**src/rtl/bcd_interval_timer.sv**
```systemverilog
// bcd_interval_timer
//   Multi-digit BCD interval timer. It counts up from 0 to a loaded target,
//   or down from the target to 0. One count step happens every TICK_DIV
//   clocks. An internal prescaler produces a clock enable for this; no
//   derived clock is created.
//
// Ports
//   Clock, Reset       system clock, synchronous active-high reset
//   Load               capture Target_In, Mode_Down, Auto_Reload (level)
//   Start / Stop       start or resume / pause (Stop wins)
//   Mode_Down          0 = up to target, 1 = down from target to 0
//   Auto_Reload        restart after terminal count instead of stopping
//   Target_In          BCD target, digit 0 = LSD
//   Digit_Sel          digit shown on Digit_Out
//   Count_Out          current BCD count
//   Digit_Out          selected digit, 0 when Digit_Sel is out of range
//   Tick               one-cycle pulse per count step while running
//   Running            high in RUNNING
//   Time_Out           terminal-count flag (held in DONE, pulsed on reload)
//   Input_Error        last Load held a non-BCD digit (stored clamped to 9)
//
// state   | meaning
// IDLE    | after reset, no target loaded
// LOADED  | target captured, waiting for Start
// RUNNING | prescaler active, count steps on each tick
// PAUSED  | count and prescaler frozen, Start resumes
// DONE    | terminal count reached, Time_Out held until Load
module bcd_interval_timer #(
    parameter int NUM_DIGITS = 2,
    parameter int TICK_DIV   = 10_000_000,
    parameter int TICK_W     = 24,
    parameter int SEL_W      = 3
) (
    input  logic                    Clock,
    input  logic                    Reset,
    input  logic                    Load,
    input  logic                    Start,
    input  logic                    Stop,
    input  logic                    Mode_Down,
    input  logic                    Auto_Reload,
    input  logic [4*NUM_DIGITS-1:0] Target_In,
    input  logic [SEL_W-1:0]        Digit_Sel,
    output logic [4*NUM_DIGITS-1:0] Count_Out,
    output logic [3:0]              Digit_Out,
    output logic                    Tick,
    output logic                    Running,
    output logic                    Time_Out,
    output logic                    Input_Error
);

    localparam int CW = 4 * NUM_DIGITS;

    typedef enum logic [2:0] {
        S_IDLE, S_LOADED, S_RUNNING, S_PAUSED, S_DONE
    } state_t;

    state_t          state_q, state_d;
    logic [CW-1:0]   count_q, count_d;
    logic [CW-1:0]   target_q, target_d;
    logic [TICK_W-1:0] presc_q, presc_d;
    logic            tick_q, tick_d;
    logic            time_out_q, time_out_d;
    logic            input_error_q, input_error_d;
    logic            mode_down_q, mode_down_d;
    logic            auto_reload_q, auto_reload_d;

    logic [CW-1:0]   target_clamped;
    logic            target_bad;
    logic [CW-1:0]   terminal;
    logic [CW-1:0]   reload_val;
    logic [CW-1:0]   count_step;
    logic            presc_wrap;

    // Ripple BCD increment: a digit at 9 wraps to 0 and carries onward.
    function automatic logic [CW-1:0] bcd_inc(input logic [CW-1:0] v);
        logic [CW-1:0] r;
        logic          carry;
        r     = v;
        carry = 1'b1;
        for (int i = 0; i < NUM_DIGITS; i++) begin
            if (carry) begin
                if (v[4*i +: 4] >= 4'd9) begin
                    r[4*i +: 4] = 4'd0;
                end else begin
                    r[4*i +: 4] = v[4*i +: 4] + 4'd1;
                    carry       = 1'b0;
                end
            end
        end
        return r;
    endfunction

    // Ripple BCD decrement: a digit at 0 wraps to 9 and borrows onward.
    function automatic logic [CW-1:0] bcd_dec(input logic [CW-1:0] v);
        logic [CW-1:0] r;
        logic          borrow;
        r      = v;
        borrow = 1'b1;
        for (int i = 0; i < NUM_DIGITS; i++) begin
            if (borrow) begin
                if (v[4*i +: 4] == 4'd0) begin
                    r[4*i +: 4] = 4'd9;
                end else begin
                    r[4*i +: 4] = v[4*i +: 4] - 4'd1;
                    borrow      = 1'b0;
                end
            end
        end
        return r;
    endfunction

    always_comb begin
        target_clamped = Target_In;
        target_bad     = 1'b0;
        for (int i = 0; i < NUM_DIGITS; i++) begin
            if (Target_In[4*i +: 4] > 4'd9) begin
                target_clamped[4*i +: 4] = 4'd9;
                target_bad               = 1'b1;
            end
        end
    end

    assign terminal   = mode_down_q ? '0 : target_q;
    assign reload_val = mode_down_q ? target_q : '0;
    assign count_step = mode_down_q ? bcd_dec(count_q) : bcd_inc(count_q);
    assign presc_wrap = (presc_q == TICK_W'(TICK_DIV - 1));

    always_comb begin
        state_d       = state_q;
        count_d       = count_q;
        target_d      = target_q;
        presc_d       = presc_q;
        tick_d        = 1'b0;
        time_out_d    = time_out_q;
        input_error_d = input_error_q;
        mode_down_d   = mode_down_q;
        auto_reload_d = auto_reload_q;

        if (Load) begin
            state_d       = S_LOADED;
            target_d      = target_clamped;
            mode_down_d   = Mode_Down;
            auto_reload_d = Auto_Reload;
            presc_d       = '0;
            time_out_d    = 1'b0;
            input_error_d = target_bad;
            count_d       = Mode_Down ? target_clamped : '0;
        end else begin
            case (state_q)
                S_LOADED: begin
                    if (Start && !Stop) begin
                        // A zero target is already terminal in both modes.
                        if (target_q == '0) begin
                            state_d    = S_DONE;
                            time_out_d = 1'b1;
                        end else begin
                            state_d = S_RUNNING;
                        end
                    end
                end
                S_PAUSED: begin
                    if (Start && !Stop) state_d = S_RUNNING;
                end
                S_RUNNING: begin
                    // Time_Out is only a one-cycle pulse while running.
                    time_out_d = 1'b0;
                    if (Stop) begin
                        state_d = S_PAUSED;
                    end else if (presc_wrap) begin
                        presc_d = '0;
                        tick_d  = 1'b1;
                        if (auto_reload_q && (count_q == terminal)) begin
                            // Terminal value was shown for one full tick period.
                            count_d = reload_val;
                        end else begin
                            count_d = count_step;
                            if (count_step == terminal) begin
                                time_out_d = 1'b1;
                                if (!auto_reload_q) state_d = S_DONE;
                            end
                        end
                    end else begin
                        presc_d = presc_q + TICK_W'(1);
                    end
                end
                default: ;
            endcase
        end
    end

    always_ff @(posedge Clock) begin
        if (Reset) begin
            state_q       <= S_IDLE;
            count_q       <= '0;
            target_q      <= '0;
            presc_q       <= '0;
            tick_q        <= 1'b0;
            time_out_q    <= 1'b0;
            input_error_q <= 1'b0;
            mode_down_q   <= 1'b0;
            auto_reload_q <= 1'b0;
        end else begin
            state_q       <= state_d;
            count_q       <= count_d;
            target_q      <= target_d;
            presc_q       <= presc_d;
            tick_q        <= tick_d;
            time_out_q    <= time_out_d;
            input_error_q <= input_error_d;
            mode_down_q   <= mode_down_d;
            auto_reload_q <= auto_reload_d;
        end
    end

    always_comb begin
        Digit_Out = 4'h0;
        for (int i = 0; i < NUM_DIGITS; i++) begin
            if (Digit_Sel == SEL_W'(i)) Digit_Out = count_q[4*i +: 4];
        end
    end

    assign Count_Out   = count_q;
    assign Tick        = tick_q;
    assign Running     = (state_q == S_RUNNING);
    assign Time_Out    = time_out_q;
    assign Input_Error = input_error_q;

endmodule

```
**config.mk**
```make
export PLATFORM = ihp-sg13g2
export DESIGN_NAME = bcd_interval_timer
export DESIGN_NICKNAME = d
export VERILOG_FILES = /design/src/rtl/bcd_interval_timer.sv
export SDC_FILE = /design/constraint.sdc
export NUM_CORES = 1
export LEC_CHECK = 0
export BUFFER_PORTS_ARGS = -buffer_cell sg13g2_buf_2
export CORE_ASPECT_RATIO = 0.7
export CORE_MARGIN = 18
export CORE_UTILIZATION = 30
export CTS_CLUSTER_SIZE = 5
export DETAILED_ROUTE_END_ITERATION = 8
export PLACE_DENSITY = 0.47
export SLEW_MARGIN = 10
export SYNTH_ARGS = -nofsm -noshare
export SYNTH_HDL_FRONTEND = slang
export SYNTH_SLANG_ARGS = --single-unit
```
**constraint.sdc**
```tcl
create_clock -name Clock -period 4.3 [get_ports Clock]
set_clock_uncertainty 0.1 [all_clocks]
set_input_delay 0.43 -clock Clock [delete_from_list [all_inputs] [get_ports Clock]]
set_output_delay 0.43 -clock Clock [all_outputs]
set_load 0.05 [all_outputs]
```
Yosys cells after proc, flatten, opt, wreduce, memory -nomap -nowiden
Index checks and enable logic that the tools add are counted.
{ "word_totals": {"output_inout_bits": 16, "reg_bits": 48} }
{ "classes": {"n_mux": 42, "eq_ne": 21, "magnitude_cmp": 4, "n_addsub": 5, "reduce_logical": 19, "n_bitwise": 2} }
{ "ops": {"columns": ["op", "count"], "rows": [
  ["$mux W8", 9],
  ["$mux W4", 10],
  ["$add A24 B1 Y24 const B", 1],
  ["$eq A24 B24 Y1 const B", 1],
  ["$mux W24", 1],
  ["$mux W3", 8],
  ["$eq A8 B8 Y1", 2],
  ["$reduce_and A7 Y1", 2],
  ["$mux W1", 12],
  ["$ne A3 B3 Y1 const B", 4],
  ["$pmux W3 S3", 1],
  ["$add A4 B1 Y4 const B", 2],
  ["$ge A4 B4 Y1 const B", 2],
  ["$gt A4 B4 Y1 const B", 2],
  ["$logic_not A4 Y1", 2],
  ["$logic_not A8 Y1", 1],
  ["$ne A2 B2 Y1 const B", 4],
  ["$ne A4 B3 Y1 const B", 2],
  ["$ne A4 B4 Y1 const B", 2],
  ["$sub A4 B1 Y4 const B", 2],
  ["$eq A3 B1 Y1 const B", 2],
  ["$eq A3 B2 Y1 const B", 2],
  ["$ne A3 B2 Y1 const B", 2],
  ["$reduce_and A3 Y1", 2],
  ["other kinds (11)", 15]
]} }

Logic depth before layout (Yosys ltp)
Gate-level depths: netlist (run 1).
{ "depth": {"word_depth": 11, "ltp_mapped": 10, "ltp_nobuf": 7} }

Worst setup path before layout (run 1)
OpenSTA, ideal clock, no wires.
{ "synth_timing": {"path_type": "reg-to-output", "from": "register count_q[1], in the netlist Count_Out[1]", "to": "output Digit_Out[1]", "stages_incl_launch_ff": 6, "setup_slack_ps": 2532, "n_path_buf": 2, "arrival_ps": 1238, "t_required_ps": 3770, "path_cell_list": "dfrbpq_1 buf_4 buf_2 nor2b_1 a21oi_1 nor3_1"} }
{ "synth_via": {"elab_chain_cells": 2} }
{ "synth_lines": {"columns": ["item", "line", "text"], "rows": [
  ["from (decl)", "58", "logic [CW-1:0] count_q, count_d;"],
  ["from (signal assigned)", "204", "count_q <= count_d;"],
  ["$mux W4 (2 in a row)", "218", "if (Digit_Sel == SEL_W'(i)) Digit_Out = count_q[4*i +: 4];"],
  ["to (decl)", "44", "output logic [3:0] Digit_Out,"]
]} }
No other way between the ends.

Final worst setup path (run 1)
{ "layout_timing": {"from": "register count_q[3], in the netlist Count_Out[3]", "to": "output Digit_Out[3]"} }
The elaborated chain is that of the path after synthesis.

==> results of run 1 <==
==> metal layers <==
layer / wire length, um / vias to the layer above / part of all wire, %
Metal5: 0 / - / 0
Metal4: 223 / 0 / 1.5
Metal3: 8256 / 49 / 55
Metal2: 6493 / 1605 / 43
Metal1: - / 1821 / -
==> flip-flops by register name, indices dropped and copies added, names as in the netlist <==
register	cells
Count_Out	8
Input_Error	1
Tick	1
Time_Out	1
auto_reload_q	1
mode_down_q	1
presc_q	24
state_q	3
target_q	8
==> layout make-up <==
type / instances / share of cell area (%)
clock buffer: 9 / 2.913
sequential: 48 / 32.26
inverter: 21 / 1.568
timing repair buffer: 71 / 7.891
tie: 48 / 4.780
multi-input combinational: 368 / 50.59
==> how the worst min path moves through the flow <==
| stage | startpoint | slack (ns) | end |
|---|---|---|---|
| after global placement | Count_Out[6] | 0.22 | Count_Out[6] |
| final | Count_Out[4] | 0.22 | Count_Out[4] |
| after CTS | Count_Out[4] | 0.23 | Count_Out[4] |
| after floorplan | presc_q[13] | 0.18 | presc_q[13] |
| after detailed placement | Count_Out[5] | 0.22 | Count_Out[5] |
| after global routing | Reset | 0.26 | Input_Error |
==> power breakdown <==
group          switching, mW  total [mW]  internal (mW)
combinational          0.107       0.165         0.0576
clock                  0.113       0.268          0.154
sequential            0.0110       0.629          0.618
==> cells in the final DEF (no fill, tap or decap), drive strengths merged, types with 6 or more instances in the layout <==
master / netlist / layout
nand3: 18 / 18
dfrbpq: 48 / 48
or2: 6 / 6
xor2: 12 / 12
nand4: 11 / 11
a22oi: 7 / 7
nand2b: 13 / 13
nor4: 14 / 14
nand2: 38 / 38
a221oi: 16 / 16
nor2b: 19 / 19
and4: 7 / 7
nor2: 62 / 62
inv: 21 / 21
mux2: 8 / 8
nor3: 31 / 31
a21o: 8 / 8
xnor2: 16 / 16
o21ai: 40 / 40
a21oi: 24 / 24
and2: 10 / 10
tiehi: 1 / 48
buf: 44 / 80
==> synth_stat cells, drive strengths merged <==
cell and instances:
dfrbpq 48, and3 4, buf 44, a221oi 16, o21ai 40, nand3b 1, mux2 8, nor2 62
nor2b 19, xnor2 16, nor3 31, inv 21, nand2 38, xor2 12, nand4 11, a21o 8
nor4 14, or3 3, or2 6, nand3 18, nand2b 13, tiehi 1, and4 7, a21oi 24
a22oi 7, and2 10
==> metrics by stage <==
step	hold slack (ns)	setup slack, ns
final	0.2220	2.332
after global routing	0.2587	2.211
after CTS	0.2333	2.341
after detailed placement	0.2241	2.266
after global placement	0.2217	2.301
after floorplan	0.1836	2.532
==> tightest hold or removal path, cell delays in order (launching register included) <==
cell and delay, ns:
dfrbpq_1 0.19, nor2_1 0.06, nor3_1 0.04
==> logic make-up after synthesis <==
| group | after synthesis | share of synthesized area [%] |
|---|---|---|
| AND/OR/NAND/NOR | 237 | 32.21 |
| AO/OA/AOI/OAI | 95 | 14.99 |
| buffers and inverters | 65 | 8.987 |
| flip-flops | 48 | 35.40 |
| XOR/XNOR | 28 | 6.119 |
| multiplexers | 8 | 2.185 |
| other | 1 | 0.1093 |
==> flow_summary.toml, run 1 <==
[status]
status = "completed"

[timing]
slew_viol_final = 0
hold_violations = 0
setup_viol = 0
slew_headroom_pct = 87.52
fin_crit_ns = 1.968
finalCritPeriodShare_pct = 45.76
rsz0062_at_grt = "false"
fmax_mhz = 508.3
worst_pin_slew_ns = 0.3129
drv_fanout = 0
tns_ns = 0

[synth]
ys_ff_latch = 48
postSynthCellCount = 482
yosysSeqAreaShare_pct = 35.40
synth_top_area_cell = "dfrbpq_1"
synth.area.top_cells = "dfrbpq_1 35%, nor2_1 6.4%, o21ai_1 5.5%, nor3_1 4.1%, nand2_1 4.0%"
synth.cell_area_mm2 = 0.006643
yosysWarnings = 1
synth_top_area_share_pct = 35.40
ys_types = 35
syn_area_per_cell_um2 = 13.78

[placed_design]
placed_cells = 556
place_area_mm2 = 0.007076
portBuffers = 33
gp_congestion = 0.4630
place_hpwl_um = 12010

[power_and_ir_drop]
peakVddDrop_uv = 1455
total_power_mw = 1.061
p_per_area_mw_per_mm2 = 145.6
leakagePower_nw = 902.1

[die]
die_area_mm2 = 0.03432
io-pin-count = 34
core_area_mm2 = 0.02148
die_w_um = 213.9
nWellTaps = 0
rows = 32
start_util_pct = 30.92
die_y_um = 160.5

[finish]
fin_util_pct = 33.93
nets = 585
layout-drive-gt1-share_pct = 9.381
areaGrowthSynthToFinish_pct = 9.724
seqCellArea_mm2 = 0.002351
fill_cells = 1467
fin_area_mm2 = 0.007288
antenna-diode-count = 0
fin_cells = 565
multiInputGateArea_mm2 = 0.003687

[worst_setup_path]
start_kind = "flip-flop"
crit_family = "buffers and inverters"
path_class = "flip-flop to primary output"
reg2reg_setup_slack_ns = 2.36
path_depth = 6
slowest_delay_ns = 0.26
r2r_end = "state_q[1]"
critical_path.startpoint = "Count_Out[3]"
critPathMostFrequentCell = "buf_1"
required_ns = 3.77
reg2reg_depth = 9
cp_cell_sequence = "buf_1, buf_1, inv_1, mux2_1, nor3_1, buf_2"
worstSetupEndpointType = "primary output"
worstPathArrival_ns = 1.44
r2r_start = "Count_Out[3]"
cp_num_buf_inv = 4
worstPathMaxFanout = 8
cp_slowest_cell = "dfrbpq_1"
endpoint = "Digit_Out[3]"

[cts]
cts_tree = "built"
numCtsBuffers = 9
insertion_delay_ns = 0.18
clk_pin_slew_ns = 0.03
clkSinkCount = 48
cts-root-buf = "buf_8"
cts_max_path_buffers = 2
ctsHoldBuffers = 0
htree_num_levels = 3
cts-resized-gates = 0
postCtsSetupRepairBufs = 0

[global_route]
grt_util_metal4_pct = 0
top_usage_layer = "Metal2"
grt_use_total_pct = 6.069
grtUsagemetal2_pct = 12.25
grt_pass1_vias = 3710
grt_pass1_wl_um = 24060
grt.metal3_usage_pct = 11.96
grt_overflow = 0
antenna_found_initial = 0
grt_max_degree = 9

[drt]
drt_iter0_drc = 251
finalWirelength_um = 14970
drc = 0
via_count = 3475
routed_via_density = 6.150
antenna_left = 0
wl_per_cell_um = 26.50
first_pass_iters = 4

[min_path]
hp-class = "flip-flop to flip-flop"
whs_path_depth = 2

[flow_run]
drv_cap = 0
Note: power is estimated with default switching activity, not from simulation.
==> inputs of run 2 (changes only) <==
--- a/config.mk
+++ b/config.mk
@@ -5,13 +5,14 @@
 export SDC_FILE = /design/constraint.sdc
 export NUM_CORES = 1
 export LEC_CHECK = 0
+export ABC_AREA = 1
 export BUFFER_PORTS_ARGS = -buffer_cell sg13g2_buf_2
 export CORE_ASPECT_RATIO = 0.7
 export CORE_MARGIN = 18
 export CORE_UTILIZATION = 30
 export CTS_CLUSTER_SIZE = 5
 export DETAILED_ROUTE_END_ITERATION = 8
-export PLACE_DENSITY = 0.47
+export PLACE_DENSITY = 0.49
 export SLEW_MARGIN = 10
 export SYNTH_ARGS = -nofsm -noshare
 export SYNTH_HDL_FRONTEND = slang
==> constraint.sdc (replaced) <==
create_clock -name Clock -period 1.8 [get_ports Clock]
set_clock_uncertainty 0.1 [all_clocks]
set_input_delay 0.18 -clock Clock [delete_from_list [all_inputs] [get_ports Clock]]
set_output_delay 0.18 -clock Clock [all_outputs]
set_load 0.05 [all_outputs]
==> run 2 against run 1 <==
Effect of this change:
- cell count grew 3.4%
- total power increased by 130%
- sequential cell count stayed put
- hold slack got worse by 0.12 ns
- critical path type is now flip-flop to flip-flop
- critical endpoint is now state_q[2]
- largest cell class unchanged
==> flow_summary.toml, run 2 <==
[power_and_ir_drop]
p_int_mw = 1.945
p_clk_share_pct = 25.9
switching_power_mw = 0.4978
combPwrFrac_pct = 13.0
leakagePower_nw = 752.1
peakVddDrop_uv = 2394
pwr-share-seq_pct = 61.1
total_power_mw = 2.443
p_per_area_mw_per_mm2 = 354.6
p_sw_share_pct = 20.37

[timing]
worst_pin_slew_ns = 0.2770
fmax_mhz = 590.2
hold_violations = 0
rsz0062_at_grt = "true"
slew_viol_final = 0
drv_fanout = 0
finalWorstSetupSlack_ns = 0.1057
fin_crit_ns = 1.694
slew_headroom_pct = 88.95
finalCritPeriodShare_pct = 94.13
setup_viol = 0
tns_ns = 0

[placed_design]
preCtsSetupSlack_ns = 0.05019
gp_congestion = 0.4976
place_hpwl_um = 11220
portBuffers = 33
place_area_mm2 = 0.006563
placed_cells = 564

[finish]
largest_reg_flops = 24
fin_cells = 584
layout-drive-gt1-share_pct = 11.64
areaGrowthSynthToFinish_pct = 18.06
final_common_cell = "nand2_1"
nets = 604
final_cell_mix = "78 x nand2_1, 64 x inv_1, 64 x nor2_1"
fin_area_mm2 = 0.006891
largest-register = "presc_q"
antenna-diode-count = 0
fill_cells = 1313

[worst_setup_path]
path_class = "flip-flop to flip-flop"
reg2reg_depth = 13
required_ns = 1.75
worstSetupEndpointType = "flip-flop"
cp_cell_sequence = "nor2_2, nand2_1, nand2_2, nand3_1, nand2_2, nand2_1, nand2_1, nand3_1, nor2b_1, nand4_1, nand2_1, nand3_1, a21oi_1"
critPathMostFrequentCell = "nand2_1"
r2r_start = "Count_Out[0]"
r2r_end = "state_q[2]"
worstPathArrival_ns = 1.64
worstPathMaxFanout = 7
slowest_delay_ns = 0.22
reg2reg_setup_slack_ns = 0.11
cp_slowest_cell = "dfrbpq_1"
start_kind = "flip-flop"

[status]
status = "completed"

[die]
die_w_um = 202.7
rows = 30
die_y_um = 152.7
die_area_mm2 = 0.03095
nWellTaps = 0
core_area_mm2 = 0.01883
start_util_pct = 30.99
io-pin-count = 34

[synth]
synth_most_common_cell = "nand2_1"
synth.area.top_cells = "dfrbpq_1 40%, nand2_1 10%, nor2_1 8.2%, inv_1 6.1%, a21oi_1 5.4%"
syn_area_per_cell_um2 = 12.55
yosysSeqAreaShare_pct = 40.29
yosysWarnings = 1
ys_ff_latch = 48
synth_top_area_cell = "dfrbpq_1"
synth.cell_area_mm2 = 0.005837
ys_types = 29
ys.flop_type = "dfrbpq_1"
postSynthCellCount = 465
synth_top_area_share_pct = 40.29
ys_top_cells_by_count = "81 x nand2_1, 66 x nor2_1, 65 x inv_1"

[cts]
numCtsBuffers = 9
cts-root-buf = "buf_8"
clk_pin_slew_ns = 0.03
clkSinkCount = 48
htree_num_levels = 3
insertion_delay_ns = 0.18
cts_max_path_buffers = 2
cts_tree = "built"

[drt]
finalWirelength_um = 13590
drt_iter0_drc = 201
antenna_left = 0
via_count = 3221
wl_per_cell_um = 23.26
drc = 0
first_pass_iters = 4
routed_via_density = 5.515

[min_path]
min_from = "Target_In[5]"
hold-path-endpoint = "target_q[5]"
hp-class = "primary input to flip-flop"
whs_path_depth = 3

[flow_run]
drv_cap = 0

[global_route]
grt_pass1_vias = 3388
grt_overflow = 0
grt_max_degree = 9
grt_use_total_pct = 5.975
antenna_found_initial = 0
grt_pass1_wl_um = 21210
[run 2: changes by cell type in the layout (fill, tap and decap cells not counted), sizes merged, moves of 11 or more]
cell and delta:
a21oi +11, o21ai -12, nor2b -11, nand3 +11
nand2 +47, xor2 -11, inv +45
[run 2: metrics by stage]
| stage | utilization, % | hold WS [ns] |
|---|---|---|
| floorplan | - | 0.1739 |
| global placement | 34.85 | 0.1889 |
| detailed placement | 34.85 | 0.1916 |
| CTS | 35.97 | 0.08647 |
| global route | 36.59 | 0.08892 |
| finish | 36.59 | 0.09915 |
[run 2: power by group through the flow]
| stage | clock network (mW) | registers, mW | logic [mW] |
|---|---|---|---|
| final | 0.633 | 1.49 | 0.318 |
| after global routing | 0.694 | 1.49 | 0.356 |
| after floorplan | 0 | 1.52 | 0.196 |
| after global placement | 0 | 1.51 | 0.309 |
| after detailed placement | 0 | 1.51 | 0.308 |
| after CTS | 0.660 | 1.49 | 0.309 |
[run 2: worst max-delay path by stage]
stage | startpoint | endpoint | slack [ns] | cells past startpoint
after global placement | mode_down_q | Count_Out[6] | 0.03 | 10
after detailed placement | mode_down_q | Count_Out[6] | 0.05 | 9
final | Count_Out[0] | state_q[2] | 0.11 | 13
after floorplan | Count_Out[2] | state_q[1] | 0.15 | 15
after CTS | mode_down_q | Count_Out[6] | 0.03 | 9
after global routing | Count_Out[0] | state_q[2] | -0.02 | 12
[run 2: layout make-up]
type	count	area [um^2]	area share, %
multi-input cells	334	2970	43.10
flip-flops and latches	48	2355	34.18
repair buffers	79	638.7	9.268
inverters	66	366.5	5.319
tie cells	48	348.4	5.055
clock buffers	9	212.3	3.081
[run 2: cell families (layout without fill, tap and decap cells)]
kind of cell | after synthesis | count (layout) | synth area share, %
simple gates | 247 | 247 | 34.82
flops | 48 | 48 | 40.29
other cells | 1 | 48 | 0.1243
xor+xnor | 12 | 12 | 2.984
buf+inv | 82 | 154 | 9.232
compound gates | 75 | 75 | 12.56
[run 2: timing repair]
| item | CTS | global route |
|---|---|---|
| hold buffers | 0 | 0 |
| endpoints found under the setup margin | 0 | 17 |
| setup buffers | 0 | 11 |
| resized for setup | 0 | 10 |
[run 2: critical path, delay by kind of cell (launching register included)]
kind,cells,cell delay (ns)
compound gates,1,0.08
flops,1,0.22
simple gates,12,1.17
[run 2: per-layer routing]
metal	GRT usage (%)	vias to the layer above	wire [um]	share of wire, %
Metal1	-	1744	-	-
Metal2	11.97	1438	5905	43
Metal3	11.84	39	7457	55
Metal4	0.01443	0	222	1.6
Metal5	0	-	0	0
==> inputs of run 3 (changes only) <==
--- a/config.mk
+++ b/config.mk
@@ -12,7 +12,7 @@
 export CORE_UTILIZATION = 30
 export CTS_CLUSTER_SIZE = 5
 export DETAILED_ROUTE_END_ITERATION = 8
-export PLACE_DENSITY = 0.49
+export SETUP_SLACK_MARGIN = 0.1
 export SLEW_MARGIN = 10
 export SYNTH_ARGS = -nofsm -noshare
 export SYNTH_HDL_FRONTEND = slang
==> run 3 against run 2 <==
Effect of this change:
- setup slack gained 0.024 ns
- cell count grew 2.1%
- critical endpoint is now presc_q[22]
- sequential share of layout area shrank 0.74 points
- fmax grew 1.5%
- critical path type unchanged
- critical path depth is the same
==> flow_summary.toml, run 3 (synthesized netlist as in run 2, its figures left out) <==
[timing]
tns_ns = 0
drv_fanout = 0
slew_headroom_pct = 89.67
finalCritPeriodShare_pct = 92.78
worst_pin_slew_ns = 0.2590
slew_viol_final = 0
fmax_mhz = 598.8
setup_viol = 0
rsz0062_at_grt = "true"
fin_crit_ns = 1.670
hold_violations = 0
finalWorstSetupSlack_ns = 0.1300

[status]
status = "completed"

[placed_design]
preCtsSetupSlack_ns = 0.05418
placed_cells = 556
place_area_mm2 = 0.006501
place_hpwl_um = 10600
gp_congestion = 0.4816
portBuffers = 33

[min_path]
hp-class = "primary input to flip-flop"

[worst_setup_path]
worstSetupEndpointType = "flip-flop"
slowest_delay_ns = 0.20
start_kind = "flip-flop"
worstPathMaxFanout = 5
required_ns = 1.76
cp_cell_sequence = "nand2_2, nor2b_2, nand2_2, nor2_2, nand4_1, nor2_2, nand4_1, nor3_2, nand2_2, inv_4, nand3_1, nand2b_1, nor2_2"
cp_slowest_cell = "dfrbpq_2"
worstPathArrival_ns = 1.63
path_class = "flip-flop to flip-flop"

[die]
io-pin-count = 34
start_util_pct = 30.99
die_y_um = 152.7
core_area_mm2 = 0.01883
die_w_um = 202.7
rows = 30
die_area_mm2 = 0.03095
nWellTaps = 0

[finish]
areaGrowthSynthToFinish_pct = 20.86
layout-drive-gt1-share_pct = 14.93
antenna-diode-count = 0
nets = 616
final_cell_mix = "76 x nand2_1, 63 x inv_1, 58 x nor2_1"
fin_cells = 596
fin_area_mm2 = 0.007054
largest_reg_flops = 24
largest-register = "presc_q"
final_common_cell = "nand2_1"
fin_util_pct = 37.46

[global_route]
grt_overflow = 0
grt_pass1_vias = 3346
antenna_found_initial = 0
grt_use_total_pct = 5.615
grt_pass1_wl_um = 20410
grt_max_degree = 9

[drt]
first_pass_iters = 4
finalWirelength_um = 13070
via_count = 3327
drt_iter0_drc = 151
wl_per_cell_um = 21.93
routed_via_density = 5.582
drc = 0
antenna_left = 0

[cts]
insertion_delay_ns = 0.17
numCtsBuffers = 9
cts_max_path_buffers = 2
clkSinkCount = 48
htree_num_levels = 3
clk_pin_slew_ns = 0.03
ctsHoldBuffers = 0
cts-root-buf = "buf_8"
cts_tree = "built"

[flow_run]
drv_cap = 0

[power_and_ir_drop]
peakVddDrop_uv = 3599
leakagePower_nw = 754.2
p_per_area_mw_per_mm2 = 346.0
## run 3: path summary, 6_finish.rpt
kind	startpoint	endpoint	slack [ns]	depth (start not counted)
worst max-delay path	presc_q[0]	presc_q[22]	0.13	13
worst min-delay path	Reset	state_q[0]	0.07	2
worst max register to register	presc_q[0]	presc_q[22]	0.13	13
worst min register to register	presc_q[0]	presc_q[0]	0.20	1
## run 3: cell type report
type	instances	area, um^2
Fill cell	1257	11780
Sequential cell	48	2359
Inverter	66	368.3
Clock buffer	9	212.3
Timing Repair Buffer	91	736.6
Tie cell	48	348.4
Multi-Input combinational cell	334	3030
## run 3: through the flow
| step | power, mW | hold slack [ns] |
|---|---|---|
| floorplan | 1.717 | 0.1739 |
| global placement | 1.803 | 0.1958 |
| detailed placement | 1.805 | 0.1976 |
| CTS | 2.437 | 0.06877 |
| global route | 2.533 | 0.07088 |
| finish | 2.441 | 0.07311 |
## run 3: repair_timing
action                     4_1_cts  5_1_grt
pin swaps                        1       17
setup buffers                    2       29
setup endpoints to repair        5       23
gates resized for setup          1       31
## run 3: worst max-delay path, delay by kind of cell, from the launching register on
kind | cells | cell delay (ns)
flip-flops | 1 | 0.20
AND/OR/NAND/NOR | 12 | 1.20
buffers and inverters | 1 | 0.04
## run 3: power breakdown
group	switching [mW]	internal [mW]
Combinational	0.213	0.105
Clock	0.262	0.367
Sequential	0.0160	1.48
## run 3: routing by layer
layer	wire (um)	up-vias	track usage [%]	share of wire, %
Metal1	-	1764	-	-
Metal5	57	-	0	0.44
Metal3	6506	96	10.24	50
Metal2	6064	1462	12.42	46
Metal4	445	5	0	3.4
